### config.mk
export PLATFORM = asap7
export DESIGN_NAME = pipe_issue_ctrl
export DESIGN_NICKNAME = d
export VERILOG_FILES = /design/src/rtl/pipe_issue_ctrl.sv
export SDC_FILE = /design/constraint.sdc
export NUM_CORES = 1
export LEC_CHECK = 0
export BUFFER_PORTS_ARGS = -buffer_cell BUFx2_ASAP7_75t_R
export CELL_PAD_IN_SITES_DETAIL_PLACEMENT = 0
export CELL_PAD_IN_SITES_GLOBAL_PLACEMENT = 1
export CORE_ASPECT_RATIO = 1.1
export CORE_MARGIN = 1.2
export CORE_UTILIZATION = 44
export CORNER = BC
export CTS_BUF_LIST = BUFx2_ASAP7_75t_R BUFx4_ASAP7_75t_R BUFx8_ASAP7_75t_R
export CTS_CLUSTER_DIAMETER = 40
export DETAILED_ROUTE_END_ITERATION = 6
export GPL_TIMING_DRIVEN = 0
export PLACE_DENSITY_LB_ADDON = 0.05
export SLEW_MARGIN = 5
export SYNTH_ARGS = -nofsm -noshare
export SYNTH_HDL_FRONTEND = slang
export SYNTH_SLANG_ARGS = --single-unit
### constraint.sdc
# times in ps, capacitances in fF
create_clock -name clk -period 270 [get_ports clk]
set_clock_uncertainty 10 [all_clocks]
set_input_delay 27 -clock clk [delete_from_list [all_inputs] [get_ports clk]]
set_output_delay 27 -clock clk [all_outputs]
set_load 5 [all_outputs]
### src/rtl/pipe_issue_ctrl.sv
// Issue controller for a 5-stage in-order pipeline front end.
// Fetches from instruction memory at AddrIn. Each RUN cycle it either issues
// the instruction, stalls it on a RAW hazard against the three older
// in-flight writers, or, on HALT_OP, drains the pipeline for 4 cycles and
// then pulses done.
//
// Ports:
//   clk, rst_n   clock, synchronous active-low reset
//   start        begins a run when sampled high in IDLE
//   Instr        instruction memory read data for AddrIn
//   AddrIn       registered PC
//   Issue        combinational: IF_ID captures IssuedInstr as real
//   IssuedInstr  combinational: Instr when issuing, else 32'h0 bubble
//   Stall        combinational: RUN cycle blocked by a RAW hazard
//   busy         registered: high in RUN and DRAIN
//   done         registered: one-cycle pulse on the first IDLE cycle after DRAIN
//   StallCount   registered: hazard-stall cycles in the current/last run
module pipe_issue_ctrl #(
    parameter logic [31:0] PC_RESET = 32'h0000_0000,
    parameter logic [5:0]  HALT_OP  = 6'h3F
) (
    input  logic        clk,
    input  logic        rst_n,
    input  logic        start,
    input  logic [31:0] Instr,
    output logic [31:0] AddrIn,
    output logic        Issue,
    output logic [31:0] IssuedInstr,
    output logic        Stall,
    output logic        busy,
    output logic        done,
    output logic [15:0] StallCount
);

    localparam int unsigned XLEN     = 32;
    localparam int unsigned REG_W    = 5;
    localparam int unsigned OP_W     = 6;
    localparam int unsigned SB_DEPTH = 3;
    localparam int unsigned SCNT_W   = 16;
    localparam int unsigned DCNT_W   = 3;

    localparam logic [DCNT_W-1:0] DRAIN_LAST = DCNT_W'(3);
    localparam logic [SCNT_W-1:0] SCNT_MAX   = {SCNT_W{1'b1}};
    localparam logic [XLEN-1:0]   PC_STEP    = XLEN'(4);

    typedef enum logic [1:0] {
        ST_IDLE  = 2'd0,
        ST_RUN   = 2'd1,
        ST_DRAIN = 2'd2
    } state_t;

    state_t state_q, state_d;

    logic [XLEN-1:0]   addr_d;
    logic [SCNT_W-1:0] scnt_d;
    logic [DCNT_W-1:0] dcnt_q, dcnt_d;
    logic              done_d;
    logic              busy_d;

    // Scoreboard: entry 0 = issued 1 cycle ago (ID), 1 = EX, 2 = MEM.
    logic [SB_DEPTH-1:0] sbv_q, sbv_d;
    logic [REG_W-1:0]    sbrd_q [SB_DEPTH];
    logic [REG_W-1:0]    sbrd_d [SB_DEPTH];

    logic [OP_W-1:0]  opcode;
    logic [REG_W-1:0] rs, rt, rd;
    logic             is_halt;
    logic             is_writer;
    logic             hazard;

    assign opcode    = Instr[31:26];
    assign rs        = Instr[25:21];
    assign rt        = Instr[20:16];
    assign rd        = Instr[15:11];
    assign is_halt   = (opcode == HALT_OP);
    assign is_writer = (opcode == OP_W'(0)) && (Instr != XLEN'(0));

    // RAW check of both source fields against every valid in-flight writer.
    always_comb begin
        hazard = 1'b0;
        for (int i = 0; i < SB_DEPTH; i++) begin
            if (sbv_q[i] && (sbrd_q[i] != REG_W'(0)) &&
                ((sbrd_q[i] == rs) || (sbrd_q[i] == rt))) begin
                hazard = 1'b1;
            end
        end
    end

    // Next-state and issue decisions.
    always_comb begin
        state_d     = state_q;
        addr_d      = AddrIn;
        scnt_d      = StallCount;
        dcnt_d      = dcnt_q;
        done_d      = 1'b0;
        Issue       = 1'b0;
        Stall       = 1'b0;
        IssuedInstr = XLEN'(0);

        // Scoreboard ages every cycle; a bubble enters unless overridden below.
        sbv_d     = {sbv_q[SB_DEPTH-2:0], 1'b0};
        sbrd_d[0] = REG_W'(0);
        for (int i = 1; i < SB_DEPTH; i++) begin
            sbrd_d[i] = sbrd_q[i-1];
        end

        // Outputs stay quiet while reset is asserted; the register reset wins anyway.
        if (rst_n) begin
            unique case (state_q)
                ST_IDLE: begin
                    if (start) begin
                        state_d = ST_RUN;
                        addr_d  = PC_RESET;
                        scnt_d  = SCNT_W'(0);
                        sbv_d   = '0;
                    end
                end
                ST_RUN: begin
                    if (is_halt) begin
                        state_d = ST_DRAIN;
                        dcnt_d  = DCNT_W'(0);
                    end else if (hazard) begin
                        Stall = 1'b1;
                        if (StallCount != SCNT_MAX) begin
                            scnt_d = StallCount + SCNT_W'(1);
                        end
                    end else begin
                        Issue       = 1'b1;
                        IssuedInstr = Instr;
                        addr_d      = AddrIn + PC_STEP;
                        sbv_d[0]    = is_writer;
                        sbrd_d[0]   = rd;
                    end
                end
                ST_DRAIN: begin
                    if (dcnt_q == DRAIN_LAST) begin
                        state_d = ST_IDLE;
                        dcnt_d  = DCNT_W'(0);
                        done_d  = 1'b1;
                    end else begin
                        dcnt_d = dcnt_q + DCNT_W'(1);
                    end
                end
                default: state_d = ST_IDLE;
            endcase
        end

        busy_d = (state_d != ST_IDLE);
    end

    // State and registered outputs.
    always_ff @(posedge clk) begin
        if (!rst_n) begin
            state_q    <= ST_IDLE;
            AddrIn     <= PC_RESET;
            StallCount <= SCNT_W'(0);
            dcnt_q     <= DCNT_W'(0);
            done       <= 1'b0;
            busy       <= 1'b0;
            sbv_q      <= '0;
            for (int i = 0; i < SB_DEPTH; i++) begin
                sbrd_q[i] <= REG_W'(0);
            end
        end else begin
            state_q    <= state_d;
            AddrIn     <= addr_d;
            StallCount <= scnt_d;
            dcnt_q     <= dcnt_d;
            done       <= done_d;
            busy       <= busy_d;
            sbv_q      <= sbv_d;
            for (int i = 0; i < SB_DEPTH; i++) begin
                sbrd_q[i] <= sbrd_d[i];
            end
        end
    end

endmodule

==> flow_summary.ini, run 1 <==
[final_layout]
n_antenna_cell = 0
fillers = 840
final_cell_mix = 127 x BUFx2, 65 x DFFHQNx1, 65 x INVx1
layout-area-overhead-vs-synth_pct = 29.24
final_cells = 801
seqCellArea_um2 = 20.79
fin_nets = 737
fin_area_um2 = 86.30
multi_input_area_um2 = 40.79
final_common_cell = BUFx2
drive_above_1_share = 0.4979

[setup_path]
critPathArrivalTime_ps = 275
cp_cell_sequence = XNOR2x2 > OR5x1 > AO221x1 > AND3x2 > BUFx12f > BUFx4f > AND3x2 > BUFx6f
slowest_stage = DFFHQNx2
cpMostUsedCell = AND3x2
path_buf_inv = 3
cp.required_ps = 233
crit_fanout = 6
endpoint_kind = output port
critical_path_class = reg -> out
cp_top_family = simple AND/OR/NAND/NOR gates
worst_path_largest_cell_delay_ps = 49
start_kind = register

[clocking]
root_buffer = BUFx4
numCtsBuffers = 9
clock_path_buffers = 2
htree_levels = 3
cts_tree = built
insertion_delay_ps = 48
clkSlewWorstSetupHoldPaths_ps = 18
cts.sinks = 71

[synth]
synth_seq_cells = 71
synth_cell_types = 41
yosysWarningCount = 2
synth_top_area_share = 0.3100
syn-instance-count = 529
synth.area.top_cells = DFFHQNx1 31%, AND3x1 7.3%, XNOR2x2 7.2%
synth_top_area_cell = DFFHQNx1
syn_area_per_cell_um2 = 0.1262
async_flop_share = 0
netlist_area_um2 = 66.78
synth-main-ff-cell = DFFHQNx1
ys_seq_area_frac = 0.3100

[drt]
ant_nets = 0
via_per_inst = 7.443
drt-initial-drc-count = 117
detail_route.wl_per_cell_um = 2.402
vias = 5962
wl_m3_um = 943
dr_wl_m4_um = 208
top_layer_used = M6
route.detailed.drc = 0
drt-total-wl_mm = 1.924
drt-pass1-iter-count = 4
m2Wirelength_um = 717

[placed_design]
place_ws_ps = -31.80
dp_cells = 740
port-buffer-count = 116
placed_cell_area_um2 = 78.24
dp_hpwl_mm = 1.422
gp_congestion = 0.5759

[worst_hold_path]
worstHoldPathType = in -> reg

[status]
outcome = complete, but fails checks
violations = negative setup slack

[power]
peakVddDrop_v = 0.002511
p_leak_uw = 0.06282
p_per_area_nw_per_um2 = 9680

[floorplan]
die_h_um = 15.32
core_um2 = 148.0
initial_core_util = 0.4511
die_w_um = 14.15
ios = 119
die_area_um2 = 216.7
num_rows = 47

[timing]
slew_headroom = 0.7905
rsz0062_at_grt = true
post-route-period-util = 1.156
setup_viol = 36
tightest_slew_ps = 67.03
slew_viol_final = 0
fmax_ghz = 3.203
finalHoldViolCount = 0
period_needed_ps = 312.2
setup_slack_ps = -42.20
setup_tns_ps = -1334

[global_routing]
grt_first_pass_wirelength_mm = 2.868
grt_pass1_vias = 5409
grt_max_degree = 20
grt_remaining_overflow = 0
grt.total_usage = 0.1074

[job]
drv_cap = 0
-- logic make-up (layout without fill, tap and decap cells) --
group                     after synthesis  count (layout)  synth area share
buffers and inverters                 100             277           0.08472
AOI/OAI and AO/OA                     101             101            0.2114
DFF                                    71              71            0.3100
and+or+nand+nor                       225             225            0.3188
xor gates and xnor gates               31              31           0.07445
other                                   1               2         0.0006550
-- synthesized netlist by cell type, drive strengths merged, types with 15 or more instances --
master,count
DFFHQN,71
OA21,16
OR5,15
BUF,34
OR4,25
OR3,27
AND3,58
NOR2,32
XNOR2,30
AND4,16
AND2,26
INV,66
-- state kept, by name (all words and copies together), names as in the netlist --
signal and count:
sbv_q 3, state_q 2, StallCount 16, dcnt_q 3, AddrIn 30, busy 1, done 1, sbrd_q 15
-- path summary, 6_finish.rpt --
path	end	slack, ps	startpoint	cells past startpoint
setup / recovery	IssuedInstr[21]	-42	sbrd_q[0][6]	8
setup reg to reg	AddrIn[25]	-1	sbrd_q[0][6]	10
hold / removal	sbrd_q[0][1]	5	Instr[12]	4
hold reg to reg	AddrIn[31]	25	AddrIn[31]	1
-- per-layer routing --
| metal | vias up | global-route usage |
|---|---|---|
| M1 | 2254 | - |
| M3 | 385 | 0.2173 |
| M7 | - | 0 |
| M4 | 65 | 0.04302 |
| M6 | 0 | 0 |
| M5 | 2 | 0.03013 |
| M2 | 3256 | 0.2317 |
-- where the power goes --
part | internal, µW | total, µW | switching (µW)
Sequential | 400 | 405 | 4.21
Combinational | 73.9 | 157 | 83.4
Clock | 127 | 273 | 147
Total | 601 | 835 | 234
-- worst min-delay path, cell delays in order --
cell    delay (ps)
BUFx2           10
BUFx2           13
BUFx2           13
AND3x1          10
-- metrics by stage --
| stage | utilization | hold slack (ps) | power, µW |
|---|---|---|---|
| 2_1_floorplan | - | 16.46 | 518.9 |
| 3_3_place_gp | 0.5286 | 24.60 | 560.8 |
| 3_5_place_dp | 0.5286 | 25.17 | 561.3 |
| 4_1_cts | 0.5778 | 3.173 | 835.6 |
| 5_1_grt | 0.5830 | 3.047 | 852.7 |
| 6_report | 0.5830 | 5.462 | 835.4 |
-- layout make-up --
class | count | share of cell area
Buffer | 32 | 0.03920
Clock buffer | 13 | 0.01639
Clock inverter | 3 | 0.002365
Inverter | 66 | 0.03362
Multi-Input combinational cell | 357 | 0.4727
Sequential cell | 71 | 0.2409
Tap cell | 94 | 0.03176
Tie cell | 2 | 0.001014
Timing Repair Buffer | 163 | 0.1620
-- timing repair --
| item | CTS | global route |
|---|---|---|
| pin swaps | 15 | 11 |
| endpoints found under the setup margin | 34 | 38 |
| hold endpoints to repair | 7 | 0 |
| setup buffers | 25 | 7 |
| cloned | 1 | 1 |
| resized for setup | 85 | 5 |
| hold buffers | 13 | 0 |
(Power assumes the default switching activity.)
==> run 2: changes to the inputs <==
--- a/config.mk
+++ b/config.mk
@@ -6,4 +6,5 @@
 export NUM_CORES = 1
 export LEC_CHECK = 0
+export ABC_AREA = 1
 export BUFFER_PORTS_ARGS = -buffer_cell BUFx2_ASAP7_75t_R
 export CELL_PAD_IN_SITES_DETAIL_PLACEMENT = 0
@@ -16,4 +17,5 @@
 export CTS_CLUSTER_DIAMETER = 40
 export DETAILED_ROUTE_END_ITERATION = 6
+export GPL_ROUTABILITY_DRIVEN = 0
 export GPL_TIMING_DRIVEN = 0
 export PLACE_DENSITY_LB_ADDON = 0.05
--- a/constraint.sdc
+++ b/constraint.sdc
@@ -4,3 +4,3 @@
 set_input_delay 27 -clock clk [delete_from_list [all_inputs] [get_ports clk]]
 set_output_delay 27 -clock clk [all_outputs]
-set_load 5 [all_outputs]
+set_load 1 [all_outputs]
==> run 2 against run 1 <==
  * The flow still finishes with violations (negative setup slack)
  * Total power rose by 0.19%
  * Setup slack improved by 26 ps
  * Synthesized area rose by 7.4%
  * Global-route usage fell by 2.2 points
  * Clock power fell by 9.2%
  * Synthesized cell count rose by 13%
  * Combinational power rose by 16%
  * Largest cell class unchanged
==> flow_summary.ini, run 2 <==
[clocking]
insertion_delay_ps = 47
clock_path_buffers = 2
cts_tree = built
clkSlewWorstSetupHoldPaths_ps = 16
root_buffer = BUFx4
htree_levels = 3
numCtsBuffers = 9
cts.sinks = 71

[status]
outcome = complete, but fails checks
violations = negative setup slack

[setup_path]
critical_path_class = reg -> out
crit_fanout = 10
reg2reg_depth = 11
reg2reg_slack_ps = 9
start_kind = register
rr_startpoint = AddrIn[2]
cp.required_ps = 233
critPathArrivalTime_ps = 249
endpoint_kind = output port
r2r_end = AddrIn[31]

[synth]
yosysMostFrequentCell = NAND2x1
synth-main-ff-cell = DFFHQNx1
syn-instance-count = 597
synth_top_area_share = 0.2887
ys_seq_area_frac = 0.2887
synth_top_area_cell = DFFHQNx1
synth.area.top_cells = DFFHQNx1 29%, NAND2x1 11%, AOI21x1 10%
netlist_area_um2 = 71.70
syn_area_per_cell_um2 = 0.1201
async_flop_share = 0
synth_cell_types = 29
synth_seq_cells = 71
yosysWarningCount = 2
synth_common_cells = 94 x NAND2x1, 71 x DFFHQNx1, 64 x NOR2x1, 62 x AOI21x1, 60 x INVx1

[final_layout]
largestRegisters = AddrIn: 30 flops, StallCount: 16 flops, sbrd_q: 15 flops
n_antenna_cell = 0
utilization = 0.5524
fin_nets = 798
fillers = 920
regMostFlops = AddrIn
seqCellArea_um2 = 20.78
final_cell_mix = 145 x BUFx2, 94 x NAND2x1, 66 x DFFHQNx1
final_common_cell = BUFx2
layout-area-overhead-vs-synth_pct = 23.28
largest_reg_flops = 30
multi_input_area_um2 = 46.13
drive_above_1_share = 0.4243

[timing]
setup_viol = 33
post-route-period-util = 1.061
slew_viol_final = 0
finalHoldViolCount = 0
whs_ps = 6.351
period_needed_ps = 286.4
slew_headroom = 0.8228
rsz0062_at_grt = true
fmax_ghz = 3.492
setup_slack_ps = -16.37
tightest_slew_ps = 56.71

[power]
peakVddDrop_v = 0.003094
p_leak_uw = 0.05911
p_per_area_nw_per_um2 = 9468
p_seq_frac = 0.486
switching_share = 0.2919
finalPower_uw = 836.9
p_sw_uw = 244.3
clock_power_share = 0.297
p_int_uw = 592.6
comb_power_share = 0.218

[drt]
drt-pass1-iter-count = 2
detail_route.wl_per_cell_um = 1.834
route.detailed.drc = 0
drt-initial-drc-count = 79
ant_nets = 0
vias = 5368
via_per_inst = 6.213
drt-total-wl_mm = 1.585

[global_routing]
grt_remaining_overflow = 0
grt.total_usage = 0.08525
grt_first_pass_wirelength_mm = 2.496
grt_pass1_vias = 5251
grt_max_degree = 11

[placed_design]
port-buffer-count = 115
place_ws_ps = 4.950
dp_hpwl_mm = 1.239

[floorplan]
initial_core_util = 0.4481
die_area_um2 = 230.0
die_w_um = 14.57
num_rows = 49
ios = 119
die_h_um = 15.79
core_um2 = 160.0

[worst_hold_path]
whs_path_depth = 4
worstHoldPathType = in -> reg
min_to = sbrd_q[0][2]
worstHoldStart = Instr[13]

[job]
drv_cap = 0
==> run 2: changes by cell type after synthesis, moves of 32 or more <==
cell	before	now
AOI21x1	3	62
NAND2x1	8	94
NOR2x1	32	64
XOR2x2	1	39
==> run 2: cell families after synthesis <==
group / count (synthesis) / synth area share
simple gates: 279 / 0.3693
flops: 71 / 0.2887
other cells: 1 / 0.0006100
buf+inv: 91 / 0.07056
xor+xnor: 42 / 0.09394
compound gates: 113 / 0.1769
==> run 2: worst max path at each step <==
| stage | start | end | slack, ps | cells after the start |
|---|---|---|---|---|
| finish | sbrd_q[0][7] | IssuedInstr[24] | -16 | 9 |
| global route | sbrd_q[0][9] | IssuedInstr[8] | -28 | 9 |
| CTS | sbrd_q[0][14] | IssuedInstr[22] | -22 | 9 |
| detailed placement | state_q[1] | AddrIn[19] | 5 | 10 |
| global placement | state_q[1] | AddrIn[8] | 5 | 9 |
| floorplan | StallCount[0] | StallCount[12] | 26 | 11 |
==> run 2: area by class of cell <==
cell class / count / area share
tie cells: 2 / 0.0009896
repair buffers: 154 / 0.1334
multi-input cells: 434 / 0.5219
inverters: 67 / 0.03546
plain buffers: 24 / 0.02524
clock inverters: 1 / 0.0008247
flip-flops and latches: 71 / 0.2350
clock buffers: 13 / 0.01484
well taps: 98 / 0.03233
==> run 2: layer usage <==
metal | part of all wire | wire (µm) | vias up | GRT usage
M7 | 0 | 0 | - | 0
M6 | 0 | 0 | 0 | 0
M5 | 0.035 | 55 | 0 | 0.02677
M4 | 0.093 | 148 | 59 | 0.03986
M3 | 0.47 | 747 | 255 | 0.1694
M2 | 0.40 | 634 | 2835 | 0.1802
M1 | - | - | 2219 | -
==> run 2: metrics by stage <==
step,cells,instance area (µm²),setup TNS [ps]
2_1_floorplan,598,71.75,0
3_3_place_gp,811,82.99,0
3_5_place_dp,811,82.99,0
4_1_cts,850,86.91,-648.8
5_1_grt,864,88.40,-848.2
6_report,864,88.40,-467.0
==> run 2: power groups by stage <==
stage / logic [µW] / registers, µW / clock network, µW
after CTS: 177 / 407 / 253
after global placement: 165 / 421 / 0
after global routing: 190 / 406 / 266
final: 182 / 406 / 248
after detailed placement: 165 / 421 / 0
after floorplan: 122 / 420 / 0
==> run 2: worst max-delay path, cell delays in order, from the launching register on <==
cell and delay (ps):
DFFHQNx2 50, XOR2x2 28, NAND2x1 8, NOR3x1 11, OAI21x1 10, NAND3x1 22, NOR2x2 19, BUFx4f 21
AND2x2 17, BUFx2 14
==> run 2: timing repair <==
| action | in CTS | in global routing |
|---|---|---|
| setup buffers | 9 | 14 |
| endpoints found under the hold margin | 8 | 0 |
| pin swaps | 3 | 3 |
| endpoints found under the setup margin | 33 | 71 |
| gates resized for setup | 18 | 10 |
| hold buffers | 16 | 0 |
==> run 3: changes to the inputs <==
Settings changed: BUFFER_PORTS_ARGS -buffer_cell BUFx2_ASAP7_75t_R to -buffer_cell BUFx4_ASAP7_75t_R.
==> run 3 against run 2 <==
  * The flow still finishes with violations (negative setup slack)
  * Combinational power increased by 7%
  * Utilization increased by 2.0 points
  * Total power increased by 2.4%
  * Non-clock buffer count decreased by 1
  * Count of clock-buffer cells in the layout decreased by 1
  * Sequential power about the same
  * Sequential cell count unchanged
  * Final area increased by 3.7%
  * Critical path depth unchanged
  * Worst hold slack got worse by 4.4 ps
  * Critical path type unchanged
  * Largest cell class unchanged
  * Highest routed layer unchanged
==> flow_summary.ini, run 3 (synthesized netlist as in run 2, its figures left out) <==
[placed_design]
dp_cells = 811
dp_hpwl_mm = 1.268
port-buffer-count = 115
place_ws_ps = 3.356

[job]
drv_cap = 0

[power]
peakVddDrop_v = 0.002584
p_sw_uw = 254.5
p_leak_uw = 0.06320
p_per_area_nw_per_um2 = 9350
p_seq_frac = 0.473
finalPower_uw = 857.2
clock_power_share = 0.300
switching_share = 0.2969
p_int_uw = 602.6
comb_power_share = 0.227

[timing]
finalHoldViolCount = 0
setup_slack_ps = -20.77
slew_viol_final = 0
post-route-period-util = 1.077
tightest_slew_ps = 54.31
rsz0062_at_grt = true
slew_headroom = 0.8303
fmax_ghz = 3.439
period_needed_ps = 290.8
setup_viol = 33

[final_layout]
regMostFlops = AddrIn
largest_reg_flops = 30
multi_input_area_um2 = 46.13
seqCellArea_um2 = 20.73
fin_nets = 797
utilization = 0.5729
n_antenna_cell = 0
layout-area-overhead-vs-synth_pct = 27.86
drive_above_1_share = 0.4204
largestRegisters = AddrIn: 30 flops, StallCount: 16 flops, sbrd_q: 15 flops
final_common_cell = BUFx4
final_cell_mix = 120 x BUFx4, 94 x NAND2x1, 69 x DFFHQNx1
fillers = 915
final_cells = 864

[global_routing]
m4_usage = 0.03935
gr-usage-m3 = 0.1740
grt_busiest_layer = M2
grt_remaining_overflow = 0
grt_max_degree = 12
grt_first_pass_wirelength_mm = 2.578
grt.total_usage = 0.08807
use_m2 = 0.1874
grt_pass1_vias = 5407

[setup_path]
critical_path_class = reg -> out
cp.required_ps = 233
slowest_stage = DFFHQNx1
critPathArrivalTime_ps = 254
start_kind = register
rr_startpoint = AddrIn[3]
cp_cell_sequence = XOR2x2 > NAND2x1 > NOR3x1 > OAI21x1 > NAND3x1 > NOR2x2 > BUFx4f > AND2x2 > BUFx4
critical_path.startpoint = sbrd_q[0][14]
endpoint_kind = output port
crit_fanout = 10
worst_path_largest_cell_delay_ps = 47

[clocking]
clkSlewWorstSetupHoldPaths_ps = 18
cts_tree = built
insertion_delay_ps = 48
root_buffer = BUFx4
clock_path_buffers = 2
numCtsBuffers = 9
htree_levels = 3
cts.sinks = 71

[floorplan]
ios = 119
die_h_um = 15.79
core_um2 = 160.0
num_rows = 49
die_area_um2 = 230.0
initial_core_util = 0.4481
die_w_um = 14.57

[drt]
detail_route.wl_per_cell_um = 1.869
via_per_inst = 6.272
ant_nets = 0
vias = 5419
drt-initial-drc-count = 68
drt-pass1-iter-count = 4
route.detailed.drc = 0
drt-total-wl_mm = 1.615

[worst_hold_path]
worstHoldPathType = in -> reg
worstHoldStart = rst_n

[status]
violations = negative setup slack
outcome = complete, but fails checks
run 3: cell count changes in the layout (fill, tap and decap cells not counted):
cell and delta:
BUFx4f +2, DFFHQNx1 +3, INVx4 +1, BUFx4 +111, INVx3 +1, DFFHQNx2 -3, BUFx2 -114, BUFx3 -1
run 3: layout make-up:
type | count | share of cell area
Clock inverter | 3 | 0.002545
Buffer | 24 | 0.02481
Clock buffer | 12 | 0.01352
Multi-Input combinational cell | 434 | 0.5032
Sequential cell | 71 | 0.2261
Tie cell | 2 | 0.0009542
Tap cell | 98 | 0.03117
Inverter | 67 | 0.03419
Timing Repair Buffer | 153 | 0.1635
run 3: final timing paths:
| path | to | slack [ps] | depth (start not counted) |
|---|---|---|---|
| max reg2reg | AddrIn[31] | 10 | 11 |
| min | done | 2 | 3 |
| max | IssuedInstr[8] | -21 | 9 |
| min reg2reg | AddrIn[31] | 25 | 1 |
run 3: worst max-delay path: cells and delay by family, from the launching register on:
kind | cells | cell delay [ps]
AOI/OAI and AO/OA | 1 | 11
xor gates and xnor gates | 1 | 28
buffers and inverters | 2 | 39
DFF | 1 | 47
and+or+nand+nor | 5 | 76
run 3: metal layers:
metal	wire (µm)	share of wire
M5	57	0.035
M3	774	0.48
M7	0	0
M2	643	0.40
M6	0	0
M4	140	0.087
run 3: power by group through the flow:
stage	Sequential, µW	Combinational [µW]	Clock [µW]
after floorplan	420	122	0
after global placement	421	177	0
after detailed placement	421	178	0
after CTS	406	190	259
after global routing	406	202	273
final	406	194	257
run 3: through the flow:
step | setup TNS, ps | hold WS [ps] | instance area [µm²]
5_1_grt | -987.0 | 0.7178 | 91.68
3_5_place_dp | 0 | 25.61 | 86.34
2_1_floorplan | 0 | 19.15 | 71.75
3_3_place_gp | 0 | 24.70 | 86.34
4_1_cts | -722.2 | 0.2131 | 90.82
6_report | -601.9 | 1.938 | 91.68
run 3: repair_timing:
action | in CTS | in global routing
setup buffers | 16 | 7
setup endpoints to repair | 33 | 69
pin swaps | 3 | 4
endpoints found under the hold margin | 8 | 0
resized for setup | 16 | 10
hold buffers | 15 | 0
